--- src/rtl/dna_pkg.sv ---
// Shared definitions for the device-DNA port responder and the DNA reader.
// Both ends take the serial length from here so they agree on 57 bits.
package dna_pkg;

   localparam int DNA_WIDTH     = 57;
   localparam int DNA_CNT_W     = 7;

   // Reader side: bits captured per read and SHIFT pulses needed after READ
   // (the first bit is already on DOUT after the READ edge).
   localparam int DNA_RD_BITS   = DNA_WIDTH;
   localparam int DNA_RD_SHIFTS = DNA_WIDTH - 1;

   typedef enum logic [1:0] {
      ST_IDLE      = 2'd0,
      ST_LOADED    = 2'd1,
      ST_SHIFTING  = 2'd2,
      ST_EXHAUSTED = 2'd3
   } dna_state_e;

   function automatic logic [DNA_CNT_W-1:0] sat_inc7(input logic [DNA_CNT_W-1:0] v);
      return (&v) ? v : v + 1'b1;
   endfunction

endpackage

--- src/rtl/dna_port_responder.sv ---
// Stand-in for the 7-series DNA primitive. Holds a programmable fuse value,
// loads it into a shift register on READ and shifts it out MSB first on
// SHIFT, while tracking shift/load statistics and READ+SHIFT overlaps.
//
// Ports:
//   clk, rst_n          DNA port clock, async active-low reset
//   cfg_dna, cfg_load   new fuse value and its one-cycle load strobe
//   dnap_read           load fuse into shift register
//   dnap_shift          shift enable, dnap_din enters at the LSB
//   dnap_dout           shift register MSB (combinational)
//   shift_count         shifts since last READ, saturates at 127
//   exhausted           every fuse bit has been shifted out
//   load_count          READ loads since reset, saturating
//   err_overlap         sticky READ+SHIFT overlap flag, cleared by err_clear
//
// state        | meaning
// -------------+---------------------------------------------------
// ST_IDLE      | no READ since reset; shifts do not count
// ST_LOADED    | fuse loaded, no shifts yet
// ST_SHIFTING  | fuse bits still emerging on dnap_dout
// ST_EXHAUSTED | all fuse bits out; dout carries delayed DIN bits
module dna_port_responder #(
   parameter int                   DNA_WIDTH   = dna_pkg::DNA_WIDTH,
   parameter logic [DNA_WIDTH-1:0] DEFAULT_DNA = '0,
   parameter int                   CNT_WIDTH   = 16
) (
   input  logic                 clk,
   input  logic                 rst_n,
   input  logic [DNA_WIDTH-1:0] cfg_dna,
   input  logic                 cfg_load,
   input  logic                 dnap_read,
   input  logic                 dnap_shift,
   input  logic                 dnap_din,
   output logic                 dnap_dout,
   output logic [6:0]           shift_count,
   output logic                 exhausted,
   output logic [CNT_WIDTH-1:0] load_count,
   output logic                 err_overlap,
   input  logic                 err_clear
);
   import dna_pkg::*;

   localparam logic [6:0] EXH_COUNT = 7'(DNA_WIDTH);

   logic [DNA_WIDTH-1:0] fuse;
   logic [DNA_WIDTH-1:0] sr;
   dna_state_e           state;
   logic [6:0]           cnt_inc;

   assign cnt_inc   = sat_inc7(shift_count);
   assign dnap_dout = sr[DNA_WIDTH-1];
   assign exhausted = (state == ST_EXHAUSTED);

   // Fuse only changes the value seen by the next READ; a READ on the same
   // edge still captures the old fuse.
   always_ff @(posedge clk or negedge rst_n) begin
      if (!rst_n) begin
         fuse <= DEFAULT_DNA;
      end else if (cfg_load) begin
         fuse <= cfg_dna;
      end
   end

   always_ff @(posedge clk or negedge rst_n) begin
      if (!rst_n) begin
         sr          <= '0;
         shift_count <= '0;
         load_count  <= '0;
         state       <= ST_IDLE;
      end else if (dnap_read) begin
         sr          <= fuse;
         shift_count <= '0;
         state       <= ST_LOADED;
         if (load_count != {CNT_WIDTH{1'b1}}) begin
            load_count <= load_count + 1'b1;
         end
      end else if (dnap_shift) begin
         // The register shifts even before the first READ; only the
         // statistics wait for a load.
         sr <= {sr[DNA_WIDTH-2:0], dnap_din};
         if (state != ST_IDLE) begin
            shift_count <= cnt_inc;
            state       <= (cnt_inc >= EXH_COUNT) ? ST_EXHAUSTED : ST_SHIFTING;
         end
      end
   end

   // A set on the same edge as err_clear wins.
   always_ff @(posedge clk or negedge rst_n) begin
      if (!rst_n) begin
         err_overlap <= 1'b0;
      end else if (dnap_read && dnap_shift) begin
         err_overlap <= 1'b1;
      end else if (err_clear) begin
         err_overlap <= 1'b0;
      end
   end

endmodule

--- config.mk ---
export PLATFORM = ihp-sg13g2
export DESIGN_NAME = dna_port_responder
export DESIGN_NICKNAME = d
export VERILOG_FILES = /design/src/rtl/dna_pkg.sv /design/src/rtl/dna_port_responder.sv
export SDC_FILE = /design/constraint.sdc
export NUM_CORES = 1
export LEC_CHECK = 0
export BUFFER_PORTS_ARGS = -buffer_cell sg13g2_buf_2
export CAP_MARGIN = 15
export CELL_PAD_IN_SITES_DETAIL_PLACEMENT = 1
export CELL_PAD_IN_SITES_GLOBAL_PLACEMENT = 2
export CORE_MARGIN = 25
export CORE_UTILIZATION = 40
export DETAILED_ROUTE_END_ITERATION = 7
export PLACE_DENSITY_LB_ADDON = 0.1
export SETUP_SLACK_MARGIN = 0.2
export SYNTH_ARGS = -nofsm -noshare
export SYNTH_HDL_FRONTEND = slang
export SYNTH_SLANG_ARGS = --single-unit
--- constraint.sdc ---
create_clock -name clk -period 1.15 [get_ports clk]
set_input_delay 0.115 -clock clk [delete_from_list [all_inputs] [get_ports clk]]
set_output_delay 0.115 -clock clk [all_outputs]
set_load 0.03 [all_outputs]
==> results.md, run 1 <==
- Via count: 4801
- Tmin final: 1.01 ns
- Slew @ Worst Pin: 0.250 ns
- Metal3 wire len: 9.13 mm
- Drt first pass iters: 4
- Nets@finish: 899
- CP Cell Sequence: and4_1, nand3_1, buf_4, buf_1, nor4_2, xnor2_1
- Worst IR Drop VDD: 15.6 mV
- Cell taking the most area after synthesis: dfrbpq_1
- ANT cells: 0
- Final setup viols: 0
- # Taps: 0
- Cell variety after synth: 26
- Hold path depth: 3
- CTS sink cnt: 140
- Placement Setup Slack: 0.0213 ns
- Max Freq: 0.987 GHz
- Drt initial violations: 253
- CP Buf/Inv Count: 2
- Max-slew headroom: 90.0%
- Top cell type's share of synthesized area: 61.7%
- R2R depth: 6
- Remaining DRCs: 0
- Crit. End Element: flip-flop
- Slowest stage delay, CP: 0.19 ns
- Number of global-route vias before repair: 5256
- Share of cells above drive strength 1: 23.5%
- Critical path startpoint category: flip-flop
- Metal4 wire len: 170 µm
- Critical Path AT: 1.25 ns
- GRT overflow: 0
- Tcrit/Tclk final: 88.1%
- RSZ-0062 raised after global routing: yes
- Total Power: 0.0149 W
- #FFs+latches synth: 140
- Maxcap violations: 0
- DP HPWL: 16.0 mm
- End-of-flow core utilization: 56.6%
- Sequential share of the synthesized area: 61.7%
- Ys Warns: 1
- Synth Instances: 562
- Largest net degree at the start of global routing: 17
- Hold Path Class: in -> reg
- Later-pin clock latency in the skew report: 0.37 ns
- First-pass GRT wire length: 34.7 mm
- Number of cells on the critical path: 6
- Slowest cell on crit path: dfrbpq_2
- Multi-input logic area: 4010 µm²
- Failing checks: max-fanout violations
- Starting Density: 41.1%
- Pins over their fanout limit: 1
- CTS H-Tree Depth: 5
- Max Root-Sink Buffers: 3
- Fin. Hold Viols: 0
- Ranking of synthesized cells by area: dfrbpq_1, mux2_1, a21oi_1
- Post-route setup slack: 0.137 ns
- Critical path required time: 1.39 ns
- Via density: 5.67
- Total Die Area: 46900 µm²
- Metal2 Wirelength: 12.8 mm
- Ports: 90
- Total Wirelength: 22.1 mm
- Status: finished with violations
- PD cells: 976 nW/µm²
- Total global-route track usage: 6.30%
- CTS Buf Count: 49
- Leak: 790 nW
- Layout Cells excl Fill: 846
- Clk slew on worst S/H paths: 0.02 ns
- Die height: 217 µm
- Crit path kind: reg -> reg
- Post-Synthesis Cell Area: 11100 µm²
- Fin Clk Skew: 0.00479 ns
- CTS tree: built
- Register area: 6890 µm²
- TNS Setup: 0 ns
- Placed insts: 701
- RePlAce Congestion: 0.490
- Core area: 27000 µm²
- Top Family by Delay on Critical Path: simple AND/OR/NAND/NOR gates
- Final slew viol count: 0
- Area delta synth->final: 37.7%
- Die width: 217 µm
- Largest fanout on the critical path: 7
- Clk Tree Root Cell: buf_8
- Row count: 43
- Syn_area_per_cell: 19.8 µm²
- Fillers: 1644
- Antenna Nets Post-Route: 0
- Syn_nets: 626
- Antenna violations before repair: 0
- IO Port Bufs: 89
- Routed len/inst: 26.2 µm
## where the power goes
| part | switching (W) | internal, W |
|---|---|---|
| Sequential | 0.000242 | 0.00728 |
| Combinational | 0.000744 | 0.000775 |
| Clock | 0.00173 | 0.00416 |
| Total | 0.00271 | 0.0122 |
## tightest hold or removal path: stages
cell     delay (ns)
buf_2          0.10
a21oi_1        0.09
a21oi_1        0.03
## flip-flops by register name, indices dropped and copies added, names as in the netlist
| register | flops |
|---|---|
| fuse | 57 |
| load_count | 16 |
| err_overlap | 1 |
| shift_count | 7 |
| state | 2 |
| sr | 57 |
## cells in the final DEF (no fill, tap or decap), drive strengths merged, types with 9 or more instances in the layout
| cell | count |
|---|---|
| dlygate4sd3 | 60 |
| nor3 | 9 |
| dfrbpq | 140 |
| nor2b | 60 |
| buf | 249 |
| mux2 | 60 |
| o21ai | 59 |
| a21oi | 71 |
| nor2 | 11 |
| inv | 22 |
| nand2 | 66 |
## per-layer routing
| layer | part of all wire [%] | vias up | global-route usage [%] |
|---|---|---|---|
| Metal5 | 0 | - | 0 |
| Metal2 | 58 | 2163 | 16.4 |
| Metal4 | 0.77 | 0 | 0.0276 |
| Metal1 | - | 2611 | - |
| Metal3 | 41 | 27 | 9.52 |
## synthesized netlist by cell type
master,count
a21o_1,3
a21oi_1,71
a22oi_1,1
and2_1,4
and3_1,1
and4_1,3
buf_1,34
buf_2,2
buf_8,1
dfrbpq_1,140
inv_1,10
mux2_1,59
mux2_2,1
nand2_1,66
nand2b_1,3
nand3_1,6
nand4_1,3
nor2_1,11
nor2b_1,60
nor3_1,9
nor4_1,5
nor4_2,1
o21ai_1,59
or2_1,2
xnor2_1,3
xor2_1,4
## layout make-up
type | count | area share [%]
clock buffer | 50 | 9.88
multi-input combinational | 375 | 26.2
sequential | 140 | 45.1
clock inverter | 12 | 0.427
timing repair buffer | 259 | 18.0
inverter | 10 | 0.356
## logic make-up after synthesis
kind of cell              count (synthesis)  synth area share, %
AOI/OAI and AO/OA                       134                 11.1
buffers and inverters                    47                 3.09
muxes                                    60                 9.82
xor gates and xnor gates                  7                0.915
DFF                                     140                 61.7
and+or+nand+nor                         174                 13.4
## stage by stage
| stage | cell area (µm²) | hold slack (ns) |
|---|---|---|
| after floorplan | 11200 | 0.212 |
| after global placement | 12400 | 0.274 |
| after detailed placement | 12400 | 0.281 |
| after CTS | 15100 | 0.000787 |
| after global routing | 15300 | 0.00674 |
| final | 15300 | 0.00872 |
## worst paths after layout
path                          startpoint             end  slack (ns)
max                        load_count[0]  load_count[12]        0.14
min                            dnap_read   load_count[1]       0.009
max reg2reg                load_count[0]  load_count[12]        0.14
min reg2reg                     fuse[16]          sr[16]        0.29
max in group asynchronous          rst_n           sr[2]        0.68
min in group asynchronous          rst_n          sr[31]        0.10
## timing repair
item                       4_1_cts  5_1_grt
hold buffers                    60        0
hold endpoints to repair        60        0
resized for setup               12       20
setup buffers                    7       16
pin swaps                        9       14
setup endpoints to repair       20       27
cloned                           0        0
Note: power is estimated with default switching activity, not from simulation.
==> inputs of run 2 (changes only) <==
--- a/config.mk
+++ b/config.mk
@@ -5,14 +5,15 @@
 export SDC_FILE = /design/constraint.sdc
 export NUM_CORES = 1
 export LEC_CHECK = 0
+export ABC_AREA = 1
 export BUFFER_PORTS_ARGS = -buffer_cell sg13g2_buf_2
 export CAP_MARGIN = 15
 export CELL_PAD_IN_SITES_DETAIL_PLACEMENT = 1
 export CELL_PAD_IN_SITES_GLOBAL_PLACEMENT = 2
 export CORE_MARGIN = 25
-export CORE_UTILIZATION = 40
+export CORE_UTILIZATION = 38
 export DETAILED_ROUTE_END_ITERATION = 7
-export PLACE_DENSITY_LB_ADDON = 0.1
+export PLACE_DENSITY = 0.92
 export SETUP_SLACK_MARGIN = 0.2
 export SYNTH_ARGS = -nofsm -noshare
 export SYNTH_HDL_FRONTEND = slang
==> results.md, run 2 <==
- Total Die Area: 49600 µm² (+5.8%)
- Die width: 223 µm (+2.8%)
- Synth Instances: 660 (+17%)
- Final slew viol count: 0 (unchanged)
- Leak: 879 nW (+11%)
- Critical Path AT: 1.79 ns (+0.54 ns)
- Final setup viols: 16 (+16)
- Later-pin clock latency in the skew report: 0.37 ns (about the same)
- Ranking of synthesized cells by area: dfrbpq_1, a221oi_1, inv_1
- Commonest non-fill, non-tap cell in the layout: inv_1
- Regs by FF count: fuse: 57 flops, sr: 57 flops, load_count: 16 flops
- Pins over their fanout limit: 1 (unchanged)
- Maxcap violations: 0 (unchanged)
- CTS tree: built
- #FFs+latches synth: 140 (unchanged)
- Max Root-Sink Buffers: 3 (unchanged)
- Most frequent cells in the layout: inv_1, dfrbpq_1, buf_1
- Clk Tree Root Cell: buf_8
- Tmin final: 1.55 ns (+0.535 ns)
- # Taps: 0 (unchanged)
- Cell area after layout: 15700 µm² (+3.0%)
- First-pass GRT wire length: 41.2 mm (+19%)
- Starting Density: 38.7% (-2.4 points)
- PD cells: 932 nW/µm² (-4.6%)
- Remaining DRCs: 0 (unchanged)
- Core area: 29300 µm² (+8.6%)
- Fillers: 1905 (+16%)
- Ys Warns: 1 (unchanged)
- Routed len/inst: 27.0 µm (+3.3%)
- Max-slew headroom: 90.4% (+0.38 points)
- CTS H-Tree Depth: 5 (unchanged)
- Post-synth top cells: dfrbpq_1, inv_1, nand2_1
- Fin. Hold Viols: 0 (unchanged)
- Critical path required time: 1.39 ns (about the same)
- Via density: 5.74 (+1.1%)
- Drt initial violations: 321 (+27%)
- Syn_nets: 724 (+16%)
- Via count: 5613 (+17%)
- IO Port Bufs: 89 (unchanged)
- Top cell type's share of synthesized area: 60.5% (-1.3 points)
- Die height: 223 µm (+2.8%)
- Crit. End Element: flip-flop
- Slowest cell on crit path: dfrbpq_2
- Ys flop type: dfrbpq_1
- Nets@finish: 1030 (+15%)
- Ports: 90 (unchanged)
- Post-Synthesis Cell Area: 11300 µm² (+2.1%)
- Total global-route track usage: 7.26% (+0.96 points)
- Clk slew on worst S/H paths: 0.02 ns (about the same)
- Largest net degree at the start of global routing: 17 (unchanged)
- Failing checks: max-fanout violations, negative setup slack
- Placement Setup Slack: -0.359 ns (-0.380 ns)
- Antenna Nets Post-Route: 0 (unchanged)
- Launch point of the critical path: load_count[1]
- End-of-flow core utilization: 53.7% (-2.9 points)
- Most common cell in the netlist: dfrbpq_1
- Status: finished with violations
- Syn_area_per_cell: 17.2 µm² (-13%)
- GRT overflow: 0 (unchanged)
- Sequential share of the synthesized area: 60.5% (-1.3 points)
- Post-DP Area: 12900 µm² (+3.7%)
- Fin Clk Skew: 0.0123 ns (+0.00751 ns)
- RePlAce Congestion: 0.489 (-0.12%)
- Worst IR Drop VDD: 15.1 mV (-3.5%)
- Max Freq: 0.646 GHz (-35%)
- Reg2reg start: load_count[1]
- RSZ-0062 raised after global routing: yes
- Post-route setup slack: -0.398 ns (-0.535 ns)
- Antenna violations before repair: 0 (unchanged)
- Drt first pass iters: 4 (unchanged)
- CTS sink cnt: 140 (unchanged)
- Hold Startpoint: dnap_read
- CP most frequent cell: buf_1
- Number of global-route vias before repair: 6017 (+14%)
- Slew @ Worst Pin: 0.240 ns (-0.00945 ns)
- Area delta synth->final: 38.8%
- Critical path startpoint category: flip-flop
- Total Wirelength: 26.4 mm (+19%)
- Largest fanout on the critical path: 2 (-5)
- Tcrit/Tclk final: 135% (+47 points)
- Slowest stage delay, CP: 0.18 ns (about the same)
- Row count: 45 (+4.7%)
- Share of cells above drive strength 1: 20.3% (-3.2 points)
- DP HPWL: 17.7 mm (+11%)
- CP Cell Sequence: nand2_2, buf_1, buf_1, buf_1, buf_1, buf_1, buf_1, buf_1, buf_1, buf_1, buf_1, buf_1, buf_1, o21ai_1, nor2b_1, nand3_1, nand2_1
- Hold Path Class: in -> reg
- ANT cells: 0 (unchanged)
- Crit path kind: reg -> reg
- Cell taking the most area after synthesis: dfrbpq_1
- Cell variety after synth: 23 (-12%)
- CTS Buf Count: 49 (unchanged)
-- run 2: changes by cell type in the layout (fill, tap and decap cells not counted), sizes merged, moves of 4 or more --
| cell | change |
|---|---|
| a21oi | -64 |
| nor3 | +50 |
| nor2b | -56 |
| nor4 | -6 |
| inv | +123 |
| xnor2 | +5 |
| nand3 | +28 |
| buf | +43 |
| mux2 | -58 |
| a221oi | +56 |
| o21ai | +10 |
| and2 | -4 |
| nand2 | +14 |
-- run 2: final cells by class --
type	instances	area [µm²]	area share (%)
Clock inverter	12	65.3	0.415
Inverter	133	729	4.63
Timing Repair Buffer	300	3160	20.0
Multi-Input combinational cell	342	3400	21.6
Clock buffer	51	1520	9.64
Sequential cell	140	6880	43.7
-- run 2: cell families after synthesis --
| family | share of synthesized area [%] |
|---|---|
| XOR/XNOR | 1.54 |
| multiplexers | 0.320 |
| AO/OA/AOI/OAI | 13.7 |
| buffers and inverters | 9.82 |
| flip-flops | 60.5 |
| AND/OR/NAND/NOR | 14.2 |
-- run 2: what timing repair did --
| item | 4_1_cts | 5_1_grt |
|---|---|---|
| setup buffers | 8 | 21 |
| setup endpoints to repair | 20 | 31 |
| resized for setup | 5 | 26 |
| hold endpoints to repair | 59 | 0 |
| pin swaps | 6 | 5 |
| hold buffers | 59 | 0 |
-- run 2: metal layers --
metal / routed length [µm] / global-route usage, % / part of all wire [%]
Metal2: 15700 / 20.2 / 59
Metal4: 660 / 0.161 / 2.5
Metal5: 0 / 0 / 0
Metal3: 10100 / 9.88 / 38
-- run 2: final timing paths --
kind	slack (ns)	cells after the start	endpoint
worst max-delay path	-0.40	17	load_count[3]
worst min-delay path	0.05	4	shift_count[2]
worst max register to register	-0.40	17	load_count[3]
worst min register to register	0.29	2	fuse[19]
max in group asynchronous	0.63	3	sr[27]
min in group asynchronous	0.10	2	fuse[54]
-- run 2: per-stage QoR --
step           hold slack (ns)  total power [W]  setup TNS (ns)  instances
2_1_floorplan            0.211          0.00792           -7.89        660
3_3_place_gp             0.281          0.00840           -4.14        827
3_5_place_dp             0.285          0.00846           -5.37        827
4_1_cts                 0.0270           0.0146           -4.95        957
5_1_grt                 0.0402           0.0152           -7.42        978
6_report                0.0470           0.0147           -5.17        978
-- run 2: critical path: cells and delay by family (launching register included) --
family,cells,cell delay (ns)
buffers and inverters,12,0.76
and+or+nand+nor,4,0.35
DFF,1,0.18
AOI/OAI and AO/OA,1,0.10
-- run 2: where the power goes --
group	total, W	switching (W)	internal (W)
combinational	0.00140	0.000749	0.000654
sequential	0.00728	0.000150	0.00713
clock	0.00599	0.00182	0.00417
total	0.0147	0.00272	0.0120
==> inputs of run 3 (changes only) <==
--- a/config.mk
+++ b/config.mk
@@ -18,3 +18,4 @@
 export SYNTH_ARGS = -nofsm -noshare
 export SYNTH_HDL_FRONTEND = slang
 export SYNTH_SLANG_ARGS = --single-unit
+export TNS_END_PERCENT = 1
==> results.md, run 3 (same netlist as run 2, synthesis figures left out) <==
- Status: finished with violations
- Failing checks: max-fanout violations, negative setup slack
- GRT overflow: 0 (unchanged)
- Crit. End Element: flip-flop
- Switch Pwr: 0.00267 W (-1.9%)
- Via density: 5.74 (about the same)
- Clk slew on worst S/H paths: 0.03 ns (about the same)
- Row count: 45 (unchanged)
- IO Port Bufs: 89 (unchanged)
- Max-slew headroom: 91.2% (+0.81 points)
- Via count: 5488 (-2.2%)
- Critical Path AT: 1.79 ns (about the same)
- Fin Clk Skew: 0.00857 ns (-0.00373 ns)
- First-pass GRT wire length: 40.7 mm (-1.3%)
- Regs by FF count: fuse: 57 flops, sr: 57 flops, load_count: 16 flops
- Multi-input logic area: 3390 µm² (-0.27%)
- Total Wirelength: 25.7 mm (-2.6%)
- Hold worst-path end: state[1]
- Fin. Hold Viols: 0 (unchanged)
- End-of-flow core utilization: 53.0% (-0.74 points)
- R2R Path End: load_count[2]
- Share of cells above drive strength 1: 19.4% (-1.0 points)
- Max Freq: 0.647 GHz (+0.19%)
- Tcrit/Tclk final: 134% (-0.25 points)
- Largest net degree at the start of global routing: 17 (unchanged)
- Placed insts: 833 (+0.73%)
- Hold Path Class: in -> reg
- Die height: 223 µm (unchanged)
- Slew @ Worst Pin: 0.220 ns (-0.0204 ns)
- Sequential power share: 50.0% (+0.4 points)
- Critical path required time: 1.40 ns (about the same)
- Hold slack: 0.0538 ns (+0.00673 ns)
- Clock Power Share: 40.9% (about the same)
- CTS sink cnt: 140 (unchanged)
- # Taps: 0 (unchanged)
- Die width: 223 µm (unchanged)
- Pins over their fanout limit: 1 (unchanged)
- Hold path depth: 3 (-1)
- Drt first pass iters: 4 (unchanged)
- PD cells: 937 nW/µm² (+0.57%)
- Critical path startpoint category: flip-flop
- Largest fanout on the critical path: 6 (+4)
- Core area: 29300 µm² (unchanged)
- Reg2reg start: load_count[1]
- Clk Tree Root Cell: buf_8
- Drt initial violations: 266 (-17%)
- Nets@finish: 1010 (-1.9%)
- Fillers: 1915 (+0.52%)
- Antenna violations before repair: 0 (unchanged)
- DP HPWL: 17.7 mm (-0.11%)
- Tmin final: 1.54 ns (-0.00289 ns)
- Reg-to-reg slack, setup: -0.39 ns (about the same)
- Placement Setup Slack: -0.357 ns (+0.00193 ns)
- Ports: 90 (unchanged)
- Total Die Area: 49600 µm² (unchanged)
- Routed len/inst: 26.9 µm (-0.33%)
- Layout Cells excl Fill: 956 (-2.2%)
- R2R depth: 12 (-5)
- TNS Setup: -5.49 ns (-0.316 ns)
- Crit path kind: reg -> reg
- Switch share: 18.3% (-0.20 points)
- Later-pin clock latency in the skew report: 0.37 ns (about the same)
- Hold Startpoint: dnap_read
- Remaining DRCs: 0 (unchanged)
- Comb pwr share: 9.1% (-0.5 points)
- CTS tree: built
- Number of global-route vias before repair: 5865 (-2.5%)
- Register area: 6870 µm² (-0.11%)
- Total global-route track usage: 7.22% (-0.043 points)
- ANT cells: 0 (unchanged)
- Commonest non-fill, non-tap cell in the layout: inv_1
- Worst IR Drop VDD: 15.9 mV (+5.9%)
- Area delta synth->final: 36.9%
- CTS H-Tree Depth: 5 (unchanged)
- Internal power: 0.0119 W (-0.56%)
- Final setup viols: 16 (unchanged)
- CTS Buf Count: 49 (unchanged)
- Maxcap violations: 0 (unchanged)
- Antenna Nets Post-Route: 0 (unchanged)
- RSZ-0062 raised after global routing: yes
- Post-route setup slack: -0.395 ns (+0.00289 ns)
- RePlAce Congestion: 0.498 (+1.8%)
- Leak: 892 nW (+1.5%)
- Max Root-Sink Buffers: 3 (unchanged)
- Most frequent cells in the layout: inv_1, dfrbpq_1, buf_1
- Starting Density: 38.7% (unchanged)
- Final slew viol count: 0 (unchanged)
## run 3: changes by cell type in the layout (fill, tap and decap cells not counted), sizes merged
cell | before | now
buf | 292 | 269
dlygate4sd3 | 59 | 60
## run 3: worst max path at each step
| stage | start | to | slack (ns) | cells past startpoint |
|---|---|---|---|---|
| finish | load_count[1] | load_count[2] | -0.39 | 12 |
| global route | load_count[1] | load_count[2] | -0.52 | 12 |
| detailed placement | load_count[3] | load_count[2] | -0.36 | 12 |
| floorplan | load_count[0] | load_count[4] | -0.53 | 11 |
| global placement | load_count[1] | load_count[11] | -0.25 | 12 |
| CTS | load_count[1] | load_count[2] | -0.37 | 12 |
## run 3: power by group through the flow
stage,Combinational (W),Sequential [W],Clock (W)
after floorplan,0.000522,0.00739,0
after global placement,0.00109,0.00729,0
after detailed placement,0.00112,0.00731,0
after CTS,0.00128,0.00727,0.00599
after global routing,0.00148,0.00731,0.00626
final,0.00133,0.00728,0.00595
## run 3: stage by stage
| step | cell area [µm²] | total power, W |
|---|---|---|
| final | 15500 | 0.0146 |
| after global routing | 15500 | 0.0151 |
| after detailed placement | 12800 | 0.00843 |
| after CTS | 15400 | 0.0145 |
| after global placement | 12800 | 0.00838 |
| after floorplan | 11400 | 0.00791 |
## run 3: repair_timing
| action | 4_1_cts | 5_1_grt |
|---|---|---|
| gates resized for setup | 14 | 22 |
| hold endpoints to repair | 60 | 0 |
| hold buffers | 60 | 0 |
| setup buffers | 2 | 0 |
| endpoints found under the setup margin | 27 | 33 |
| pin swaps | 7 | 1 |
## run 3: metal layers
layer	up-vias	GRT usage, %	wire, µm	share of wire, %
Metal2	2527	19.6	14800	58
Metal1	2904	-	-	-
Metal5	-	0	2	0.0078
Metal4	2	0.0897	548	2.1
Metal3	55	10.2	10400	40
## run 3: critical path, cell delays in order (launching register included)
cell and delay (ns):
dfrbpq_2 0.19, nand2_2 0.06, nor3_2 0.09, nand4_1 0.17, nor3_2 0.13, nand4_1 0.12
buf_2 0.12, nor2_2 0.08, nand3_1 0.13, nand2_2 0.09, buf_8 0.10, nand3_1 0.09
nand2_1 0.06
## run 3: layout make-up
type / instances / share of cell area [%]
clock inverter: 12 / 0.421
clock buffer: 49 / 9.68
multi-input combinational: 342 / 21.8
inverter: 133 / 4.71
timing repair buffer: 280 / 19.1
sequential: 140 / 44.3
